**src/rtl/macu_pkg.sv**
```systemverilog
// Shared constants and helpers for the macu_acc MAC cell.
// The mode encoding, product width and the OW+1 -> OW signed clamp.
package macu_pkg;

   localparam logic MODE_CASC = 1'b0;
   localparam logic MODE_ACC  = 1'b1;

   localparam int DW_DEF = 8;
   localparam int OW_DEF = 20;
   localparam int PW     = 2 * DW_DEF + 2;

   // Clamp a sign-extended sum to the signed range of an ow-bit word (ow <= 64).
   function automatic logic [63:0] sat_ow(input logic signed [64:0] s, input int ow);
      logic signed [64:0] hi;
      logic signed [64:0] lo;
      hi = (65'sd1 <<< (ow - 1)) - 65'sd1;
      lo = -(65'sd1 <<< (ow - 1));
      if (s > hi)
         return hi[63:0];
      else if (s < lo)
         return lo[63:0];
      else
         return s[63:0];
   endfunction

endpackage

```
**src/rtl/mul_sx.sv**
```systemverilog
// (DW+1)x(DW+1) signed combinational multiplier; a plain product so it maps to a DSP.
module mul_sx #(
   parameter int DW = 8
) (
   input  logic signed [DW:0]     i_a,
   input  logic signed [DW:0]     i_b,
   output logic signed [2*DW+1:0] o_p
);

   assign o_p = i_a * i_b;

endmodule

```
**src/rtl/macu_acc.sv**
```systemverilog
// Systolic PE MAC cell: double-buffered stationary weight, 3-stage pipeline,
// cascade-add or local accumulate with optional saturation and sticky overflow.
module macu_acc
   import macu_pkg::*;
#(
   parameter int DW = DW_DEF,
   parameter int OW = OW_DEF   // must be >= 2*DW+2
) (
   input  logic                 clk,
   input  logic                 rst,
   input  logic [DW-1:0]        xi,
   input  logic                 x_vld,
   input  logic                 x_sgn,
   input  logic                 w_sgn,
   input  logic                 mode,
   input  logic                 acc_clr,
   input  logic [DW-1:0]        wi,
   input  logic                 w_ld,
   input  logic                 w_swap,
   input  logic signed [OW-1:0] ci,
   input  logic                 sat_en,
   output logic [DW-1:0]        xo,
   output logic                 xo_vld,
   output logic signed [OW-1:0] co,
   output logic                 co_vld,
   output logic                 ovf
);

   localparam int PWL = 2 * DW + 2;

   logic [DW-1:0]        r_wsh;
   logic [DW-1:0]        r_wact;

   logic [DW-1:0]        r_x1;
   logic                 r_v1;
   logic                 r_xs1;
   logic                 r_ws1;
   logic                 r_m1;
   logic                 r_clr1;

   logic signed [OW-1:0] r_p2;
   logic signed [OW-1:0] r_ci2;
   logic                 r_v2;
   logic                 r_m2;
   logic                 r_clr2;

   logic signed [OW-1:0] r_co;
   logic signed [OW-1:0] r_acc;
   logic                 r_co_vld;
   logic                 r_ovf;

   logic signed [DW:0]    w_a;
   logic signed [DW:0]    w_b;
   logic signed [PWL-1:0] w_p;
   logic signed [OW-1:0]  w_base;
   logic signed [OW:0]    w_sum;
   logic signed [OW-1:0]  w_sat;
   logic signed [OW-1:0]  w_res;
   logic                  w_oor;

   // Weight buffers: a simultaneous load+swap bypasses wi straight to the active weight.
   always_ff @(posedge clk) begin
      if (rst) begin
         r_wsh  <= '0;
         r_wact <= '0;
      end else if (w_ld && w_swap) begin
         r_wsh  <= wi;
         r_wact <= wi;
      end else begin
         if (w_swap)
            r_wact <= r_wsh;
         if (w_ld)
            r_wsh <= wi;
      end
   end

   always_ff @(posedge clk) begin
      if (rst) begin
         r_x1   <= '0;
         r_v1   <= 1'b0;
         r_xs1  <= 1'b0;
         r_ws1  <= 1'b0;
         r_m1   <= MODE_CASC;
         r_clr1 <= 1'b0;
      end else begin
         r_x1   <= xi;
         r_v1   <= x_vld;
         r_xs1  <= x_sgn;
         r_ws1  <= w_sgn;
         r_m1   <= mode;
         r_clr1 <= acc_clr;
      end
   end

   assign w_a = {r_xs1 & r_x1[DW-1], r_x1};
   assign w_b = {r_ws1 & r_wact[DW-1], r_wact};

   mul_sx #(.DW(DW)) u_mul (
      .i_a (w_a),
      .i_b (w_b),
      .o_p (w_p)
   );

   always_ff @(posedge clk) begin
      if (rst) begin
         r_p2   <= '0;
         r_ci2  <= '0;
         r_v2   <= 1'b0;
         r_m2   <= MODE_CASC;
         r_clr2 <= 1'b0;
      end else begin
         r_p2   <= OW'(w_p);
         r_ci2  <= ci;
         r_v2   <= r_v1;
         r_m2   <= r_m1;
         r_clr2 <= r_clr1;
      end
   end

   // One extra bit on the sum makes out-of-range a simple top-two-bits disagreement.
   assign w_base = (r_m2 == MODE_ACC) ? (r_clr2 ? '0 : r_acc) : r_ci2;
   assign w_sum  = {w_base[OW-1], w_base} + {r_p2[OW-1], r_p2};
   assign w_oor  = w_sum[OW] ^ w_sum[OW-1];
   assign w_sat  = OW'(sat_ow(65'(w_sum), OW));
   assign w_res  = sat_en ? w_sat : w_sum[OW-1:0];

   always_ff @(posedge clk) begin
      if (rst) begin
         r_co     <= '0;
         r_acc    <= '0;
         r_co_vld <= 1'b0;
         r_ovf    <= 1'b0;
      end else begin
         r_co_vld <= r_v2;
         if (r_v2) begin
            r_co  <= w_res;
            r_ovf <= (r_clr2 ? 1'b0 : r_ovf) | w_oor;
            if (r_m2 == MODE_ACC)
               r_acc <= w_res;
         end else if (r_clr2) begin
            r_acc <= '0;
            r_ovf <= 1'b0;
         end
      end
   end

   assign xo     = r_x1;
   assign xo_vld = r_v1;
   assign co     = r_co;
   assign co_vld = r_co_vld;
   assign ovf    = r_ovf;

endmodule
```
**config.mk**
```make
export PLATFORM = asap7
export DESIGN_NAME = macu_acc
export DESIGN_NICKNAME = d
export VERILOG_FILES = /design/src/rtl/macu_pkg.sv /design/src/rtl/mul_sx.sv /design/src/rtl/macu_acc.sv
export SDC_FILE = /design/constraint.sdc
export NUM_CORES = 1
export LEC_CHECK = 0
export ABC_AREA = 1
export BUFFER_PORTS_ARGS = -buffer_cell BUFx2_ASAP7_75t_R
export CORE_ASPECT_RATIO = 0.6
export CORE_MARGIN = 1
export CORE_UTILIZATION = 40
export CORNER = BC
export CTS_CLUSTER_SIZE = 12
export DETAILED_ROUTE_END_ITERATION = 10
export PLACE_DENSITY_LB_ADDON = 0.2
export RECOVER_POWER = 50
export SLEW_MARGIN = 20
export SYNTH_ARGS = -nofsm -noshare
export SYNTH_HDL_FRONTEND = slang
export SYNTH_SLANG_ARGS = --single-unit
```
**constraint.sdc**
```tcl
# times in ps, capacitances in fF
create_clock -name clk -period 1070 [get_ports clk]
set_input_delay 160.5 -clock clk [delete_from_list [all_inputs] [get_ports clk]]
set_output_delay 160.5 -clock clk [all_outputs]
set_load 1 [all_outputs]
```
==> results of run 1 <==
## state kept, by name (all words and copies together) (netlist names)
signal	flops
co	20
co_vld	1
ovf	1
r_acc	20
r_ci2	20
r_clr1	1
r_clr2	1
r_m1	1
r_m2	1
r_p2	17
r_v2	1
r_wact	8
r_ws1	1
r_wsh	8
r_xs1	1
xo	8
xo_vld	1
## per-stage QoR
step | power, uW | hold slack, ps | instances
6_report | 446 | 34.3 | 1202
5_1_grt | 462 | 35.7 | 1202
4_1_cts | 449 | 34.0 | 1202
3_5_place_dp | 343 | 33.4 | 1188
3_3_place_gp | 342 | 33.3 | 1188
2_1_floorplan | 326 | 32.8 | 1056
## power by group through the flow
| stage | clock network (uW) | logic, uW | registers (uW) |
|---|---|---|---|
| after floorplan | 0 | 148 | 178 |
| after global placement | 0 | 158 | 184 |
| after detailed placement | 0 | 158 | 184 |
| after CTS | 112 | 159 | 179 |
| after global routing | 116 | 167 | 179 |
| final | 109 | 159 | 179 |
## final timing paths
| kind | slack, ps | to | start |
|---|---|---|---|
| setup / recovery | 492 | r_p2[15] | r_wact[0] |
| hold / removal | 34 | r_clr2 | r_clr1 |
| setup reg to reg | 492 | r_p2[15] | r_wact[0] |
| hold reg to reg | 34 | r_clr2 | r_clr1 |
## final cells by class
cell class                      instances  area (um^2)
Clock buffer                           12         2.16
Clock inverter                          2        0.175
Fill cell                            1559          168
Inverter                              224         9.84
Multi-Input combinational cell        676         75.3
Sequential cell                       111         32.4
Tap cell                               98         2.86
Timing Repair Buffer                   79         5.79
## metal layers
metal,part of all wire,vias up,GRT usage,routed length [um]
M6,0,0,0,0
M4,0.076,66,0.0282,178
M1,-,3168,-,-
M2,0.50,4372,0.221,1180
M7,0,-,0,0
M5,0.025,0,0.0176,58
M3,0.40,357,0.124,932
## worst max-delay path, delay by kind of cell (launching register included)
kind                     cells  cell delay, ps
AO/OA/AOI/OAI                1              10
adder cells (fa/ha/maj)      4             249
buffers and inverters        5              87
AND/OR/NAND/NOR              7             119
XOR/XNOR                     1              34
flip-flops                   1              63
## cells by family (layout without fill, tap and decap cells)
| logic type | count (synthesis) | after routing | share of synthesized area |
|---|---|---|---|
| AND/OR/NAND/NOR | 349 | 349 | 0.257 |
| buffers and inverters | 269 | 317 | 0.112 |
| AO/OA/AOI/OAI | 201 | 201 | 0.179 |
| flip-flops | 111 | 111 | 0.267 |
| XOR/XNOR | 70 | 70 | 0.0925 |
| adder cells (fa/ha/maj) | 56 | 56 | 0.0930 |
## cell usage in the layout, fill, tap and decap left out, types with 24 or more instances in the layout
cell type  Yosys  routed
INVx1        222     222
NOR2x1       121     121
DFFHQNx1     111     111
AND2x2       103     103
NAND2x1       81      81
BUFx2         41      79
XOR2x2        56      56
FAx1          54      54
AO21x1        53      53
AOI21x1       50      50
OA21x2        42      42
AND3x1        24      24
==> summary.md, run 1 <==
| Metric | Value |
|---|---|
| Hold WC Path Type | `register to register` |
| Pre-Repair DR Iteration Count | `4` |
| Pre-CTS WS | `490 ps` |
| I/O Buffers | `76` |
| Core footprint | `296 um^2` |
| Worst Path Max Fanout | `9` |
| Diode count | `0` |
| Final wirelength | `2350 um` |
| CTS Buffer Depth | `2` |
| Global-route wire length before repair | `3790 um` |
| Syn Area/Cell | `0.115 um^2` |
| Hold Crit Depth | `1` |
| Slowest stage delay, CP | `79 ps` |
| DRC violations left | `0` |
| Row cnt | `49` |
| Largest cells by area after synthesis | `DFFHQNx1 27%, FAx1 9.1%, NOR2x1 8.7%` |
| Logic pwr share | `0.355` |
| Io pins | `77` |
| Clock latency at the later pin of the worst-skew pair | `45 ps` |
| Skew final | `3.60 ps` |
| Die width | `24.5 um` |
| Outcome | `complete, but fails checks` |
| All-Layer GR Usage | `0.0789` |
| Post-DR wirelength/cell | `1.96 um` |
| CP endpoint kind | `register` |
| Arrival time at the worst endpoint | `612 ps` |
| Unrepaired setup endpoints after global routing | `no` |
| Placement Cell Area | `126 um^2` |
| Syn Inst Count | `1056` |
| Final instance area | `129 um^2` |
| CTS tree | `done` |
| Final hold violations | `0` |
| Mapped Nets | `1156` |
| Vias in the first global route | `7404` |
| Initial core utilization | `0.409` |
| Hold_buf cts | `0` |
| Final nets | `1201` |
| Post-route setup slack | `492 ps` |
| Main synth FF type | `DFFHQNx1` |
| Die footprint | `379 um^2` |
| Pins Over Slew Limit | `70` |
| Post-DRT Antenna Nets | `0` |
| Post-synth top cells | `222 x INVx1, 121 x NOR2x1, 111 x DFFHQNx1` |
| TNS Setup | `0 ps` |
| Post-CTS sizing | `0` |
| WS Path Type | `register to register` |
| Root buffer selected by CTS | `BUFx8` |
| Yosys cell types | `34` |
| H-tree depth | `3` |
| Num CTS Buffers | `9` |
| Synth Register Bits | `111` |
| DR vias | `7963` |
| Proportion of layout cells with a drive suffix above 1 | `0.302` |
| Failing checks | `capacitance limit, slew limit` |
| Max Freq | `1.73 GHz` |
| Largest net degree at the start of global routing | `70` |
| Die height | `15.5 um` |
| Synth warn | `1` |
| Largest area contributor in the netlist | `DFFHQNx1` |
| Grt ovf | `0` |
| Seq/Total Area, Yosys | `0.267` |
| Initial DRC Count | `196` |
| Post-synth ARST share | `0` |
| CP required | `1104 ps` |
| CP Launch Type | `register` |
| CTS clock-pin slew for the worst setup and hold paths | `15 ps` |
| CTS Sinks | `111` |
| Max Cap Viol | `1` |
| Layout overhead on the synthesized area | `5.91%` |
| Clk pwr share | `0.244` |
| PwrDens | `3470 nW/um^2` |
| Final HPWL DP | `1860 um` |
| Post-CTS Setup Inserts | `0` |
| Final RePlAce weighted congestion | `0.557` |
| Post-synth top area share | `0.267` |
| Internal power | `299 uW` |
| Layout Utilization | `0.433` |
| Pleak | `0.0872 uW` |
| Most frequent cell after synthesis | `INVx1` |
| Sequential cell fraction of total power | `0.401` |
| Cell mode on critical path | `INVx1` |
| Worst-Margin Slew | `381 ps` |
| Worst-path cell chain | `NOR2x1, AND2x2, INVx1, FAx1, INVx1, FAx1, INVx1, FAx1, FAx1, XOR2x2, AND3x1, INVx1, NAND2x1, NOR2x1, INVx1, AOI21x1, NAND2x1, AND3x1` |
| Switching share of power | `0.330` |
| Reg2Reg Depth | `18` |
| Max rail drop VDD | `0.948 mV` |
| Vias per std cell | `6.62` |
| Slowest stage cell, crit path | `FAx1` |
| Rel. slew slack | `-0.191` |
| Final Setup Violations | `0` |
| Mapped cell area | `121 um^2` |
| NetSw | `147 uW` |
| Period utilization | `0.541` |
| Tmin final | `578 ps` |
Note: power is estimated with default switching activity, not from simulation.
==> inputs of run 2 (changes only) <==
Clock period 1070 ps to 490 ps, I/O delays scaled along.
==> summary.md, run 2 (synthesis results as in run 1) <==
| Metric | Value |
|---|---|
| Worst Path Max Fanout | `4` |
| Clk pwr share | `0.276` |
| Final instance area | `140 um^2` |
| Final Instance Count excl. Fillers | `1296` |
| Skew final | `3.90 ps` |
| Num CTS Buffers | `9` |
| Final hold violations | `0` |
| Sequential cell fraction of total power | `0.357` |
| Grt ovf | `0` |
| Hold_buf cts | `0` |
| Largest net degree at the start of global routing | `43` |
| Initial core utilization | `0.409` |
| Logic pwr share | `0.367` |
| I/O Buffers | `76` |
| NetSw | `336 uW` |
| Slowest stage cell, crit path | `DFFHQNx2` |
| CTS tree | `done` |
| CP required | `526 ps` |
| Diode count | `0` |
| H-tree depth | `3` |
| # fillers | `1642` |
| Row cnt | `49` |
| Initial DRC Count | `106` |
| All-Layer GR Usage | `0.0791` |
| Final HPWL DP | `1920 um` |
| Final wirelength | `2380 um` |
| Worst-Margin Slew | `211 ps` |
| Max Freq | `2.03 GHz` |
| Max Cap Viol | `0` |
| Period utilization | `1.00` |
| Die footprint | `379 um^2` |
| Final RePlAce weighted congestion | `0.573` |
| DR vias | `8271` |
| Post-DRT Antenna Nets | `0` |
| Max rail drop VDD | `3.01 mV` |
| Clock latency at the later pin of the worst-skew pair | `45 ps` |
| Unrepaired setup endpoints after global routing | `yes` |
| Final nets | `1293` |
| Rel. slew slack | `0.341` |
| Vias in the first global route | `7631` |
| Die width | `24.5 um` |
| Inst Count DP | `1251` |
| Most frequent cells in the layout | `215 x INVx1, 113 x NOR2x1, 105 x DFFHQNx1` |
| Global-route wire length before repair | `3800 um` |
| Root buffer selected by CTS | `BUFx8` |
| CTS Buffer Depth | `2` |
| Post-DR wirelength/cell | `1.83 um` |
| Switching share of power | `0.314` |
| Cell mode on critical path | `INVx1` |
| Pleak | `0.100 uW` |
| CTS clock-pin slew for the worst setup and hold paths | `15 ps` |
| Pins Over Slew Limit | `0` |
| Die height | `15.5 um` |
| Hold WC Path Type | `register to register` |
| Vias per std cell | `6.38` |
| Slowest stage delay, CP | `54 ps` |
| Outcome | `complete, but fails checks` |
| CP endpoint kind | `register` |
| Pre-Repair DR Iteration Count | `4` |
| Internal power | `734 uW` |
| Io pins | `77` |
| WS Path Type | `register to register` |
| Core footprint | `296 um^2` |
| Failing checks | `setup timing` |
| Most common cell after layout, fill and taps aside | `INVx1` |
| Proportion of layout cells with a drive suffix above 1 | `0.377` |
| Placement Cell Area | `133 um^2` |
| Post-route setup slack | `-2.43 ps` |
| Arrival time at the worst endpoint | `528 ps` |
| Final Setup Violations | `1` |
| CP Launch Type | `register` |
| PwrDens | `7670 nW/um^2` |
| CTS Sinks | `111` |
| Tmin final | `492 ps` |
| Layout overhead on the synthesized area | `15.0%` |
| DRC violations left | `0` |
-- run 2: metrics by stage --
stage | worst slack (ps) | util | power (uW) | setup TNS [ps] | hold slack, ps
final | -2.43 | 0.471 | 1070 | -2.43 | 33.2
after CTS | -0.565 | 0.465 | 1070 | -0.565 | 33.3
after floorplan | -12.5 | - | 714 | -12.5 | 32.8
after global placement | -10.3 | 0.448 | 770 | -10.3 | 33.1
after detailed placement | -17.1 | 0.448 | 771 | -17.1 | 33.1
after global routing | -30.0 | 0.471 | 1110 | -64.0 | 35.0
-- run 2: repair_timing --
item / in CTS / in global routing
gates resized for setup: 14 / 11
pin swaps: 35 / 34
endpoints found under the hold margin: 0 / 0
setup buffers: 17 / 12
setup endpoints to repair: 1 / 7
-- run 2: worst paths after layout --
path           from  endpoint  slack, ps  cells past startpoint
max reg2reg   xo[5]  r_p2[15]         -2                     25
max           xo[5]  r_p2[15]         -2                     25
min          r_clr1    r_clr2         33                      1
min reg2reg  r_clr1    r_clr2         33                      1
-- run 2: layout make-up --
cell class,count,area [um^2],area share
multi-input combinational,676,76.3,0.547
sequential,111,32.5,0.233
timing repair buffer,171,14.7,0.106
inverter,224,9.97,0.0715
clock buffer,15,3.06,0.0219
tap,98,2.86,0.0205
clock inverter,1,0.117,0.000836
-- run 2: worst max-delay path, delay by kind of cell, from the launching register on --
family          cells  cell delay [ps]
fa+ha+maj           6              165
simple gates        5               66
xor+xnor            1               32
buf+inv             9              119
flops               1               54
compound gates      4               44
-- run 2: per-layer routing --
metal	part of all wire	up-vias	GRT usage	routed length, um
M2	0.50	4511	0.227	1190
M5	0.020	0	0.0169	48
M1	-	3352	-	-
M3	0.39	351	0.125	934
M6	0	0	0	0
M7	0	-	0	0
M4	0.085	57	0.0217	201
-- run 2: power groups by stage --
stage,clock (uW),sequential [uW],combinational [uW]
finish,296,382,393
global route,311,383,413
CTS,300,382,387
detailed placement,0,393,378
global placement,0,393,377
floorplan,0,389,325
==> inputs of run 3 (changes only) <==
Settings changed: RECOVER_POWER 50 to 25, SKIP_CTS_REPAIR_TIMING set to 1.
==> summary.md, run 3 (synthesis results as in run 1) <==
| Metric | Value |
|---|---|
| Grt ovf | `0` |
| Most frequent cells in the layout | `213 x INVx1, 112 x NOR2x1, 103 x DFFHQNx1` |
| Max Freq | `2.03 GHz` |
| Core footprint | `296 um^2` |
| Num CTS Buffers | `9` |
| Initial core utilization | `0.409` |
| Post-route setup slack | `-3.82 ps` |
| Outcome | `complete, but fails checks` |
| PwrDens | `7650 nW/um^2` |
| Io pins | `77` |
| Clock latency at the later pin of the worst-skew pair | `46 ps` |
| CTS Buffer Depth | `2` |
| Pins Over Slew Limit | `0` |
| Final Setup Violations | `1` |
| CP Launch Type | `register` |
| Skew final | `4.52 ps` |
| CTS tree | `done` |
| Worst Path Max Fanout | `6` |
| Vias per std cell | `6.35` |
| Final nets | `1290` |
| Final hold violations | `0` |
| Max rail drop VDD | `3.01 mV` |
| Tmin final | `494 ps` |
| # fillers | `1630` |
| Final wirelength | `2380 um` |
| WS Path Type | `register to register` |
| CTS clock-pin slew for the worst setup and hold paths | `15 ps` |
| DR vias | `8210` |
| Max Cap Viol | `0` |
| CP required | `526 ps` |
| Global-route wire length before repair | `3770 um` |
| Unrepaired setup endpoints after global routing | `yes` |
| M2 wire length | `1190 um` |
| Pre-Repair DR Iteration Count | `3` |
| Final Instance Count excl. Fillers | `1293` |
| H-tree depth | `3` |
| Proportion of layout cells with a drive suffix above 1 | `0.380` |
| All-Layer GR Usage | `0.0785` |
| Failing checks | `setup timing` |
| Largest net degree at the start of global routing | `43` |
| Final RePlAce weighted congestion | `0.573` |
| I/O Buffers | `76` |
| Worst-Margin Slew | `211 ps` |
| Root buffer selected by CTS | `BUFx8` |
| Inst Count DP | `1251` |
| DRC violations left | `0` |
| M4 WL post-DR | `206 um` |
| Die width | `24.5 um` |
| Post-DRT Antenna Nets | `0` |
| Period utilization | `1.01` |
| Rel. slew slack | `0.340` |
| Most common cell after layout, fill and taps aside | `INVx1` |
| Die footprint | `379 um^2` |
| Die height | `15.5 um` |
| Vias in the first global route | `7502` |
| M3 Wirelength | `930 um` |
| Initial DRC Count | `115` |
| Post-DR wirelength/cell | `1.84 um` |
| CP endpoint kind | `register` |
| Diode count | `0` |
| Pre-CTS WS | `-17.1 ps` |
| Hold WC Path Type | `register to register` |
| CTS Sinks | `111` |
| Layout overhead on the synthesized area | `14.9%` |
| Row cnt | `49` |
| Arrival time at the worst endpoint | `529 ps` |
| Pleak | `0.100 uW` |
| Final HPWL DP | `1920 um` |
run 3: final timing paths:
check                            start  endpoint  slack [ps]  depth (start not counted)
worst max-delay path             xo[7]  r_p2[15]          -4                         21
worst max register to register   xo[7]  r_p2[15]          -4                         21
worst min register to register  r_clr1    r_clr2          33                          1
worst min-delay path            r_clr1    r_clr2          33                          1
run 3: area by class of cell:
| class | instances | area, um^2 | share of cell area |
|---|---|---|---|
| repair buffers | 168 | 14.6 | 0.105 |
| flip-flops and latches | 111 | 32.5 | 0.233 |
| well taps | 98 | 2.86 | 0.0205 |
| clock buffers | 15 | 3.06 | 0.0220 |
| clock inverters | 1 | 0.117 | 0.000836 |
| multi-input cells | 676 | 76.3 | 0.547 |
| inverters | 224 | 10.0 | 0.0718 |
run 3: stage by stage:
stage                     cell area (um^2)  hold WS [ps]  total power [uW]  setup TNS (ps)   util
after floorplan                        122          32.8               714           -12.5      -
after global placement                 133          33.1               770           -10.3  0.448
after detailed placement               133          33.1               771           -17.1  0.448
after CTS                              136          33.3              1060           -16.7  0.459
after global routing                   139          33.4              1100           -53.1  0.470
final                                  139          33.2              1070           -3.82  0.470
run 3: critical path, stage by stage (launching register included):
cell,delay (ps)
DFFHQNx1,39
BUFx6f,19
BUFx3,17
NOR2x1,12
AND2x2,18
XNOR2x2,26
INVx1,6
AO32x1,17
INVx1,9
FAx1,62
INVx1,23
FAx1,55
FAx1,55
XOR2x2,33
AND3x4,22
INVx3,6
NAND2x2,9
NOR2x1,11
INVx2,7
AOI21x1,9
NAND2x1,9
AND3x1,18
run 3: power by group:
group	internal, uW	switching, uW
Sequential	369	12.3
Combinational	190	200
Clock	172	123
run 3: routing by layer:
layer / share of wire / vias up / global-route usage
M5: 0.020 / 0 / 0.0169
M6: 0 / 0 / 0
M7: 0 / - / 0
M3: 0.39 / 340 / 0.123
M1: - / 3346 / -
M2: 0.50 / 4465 / 0.227
M4: 0.087 / 59 / 0.0217
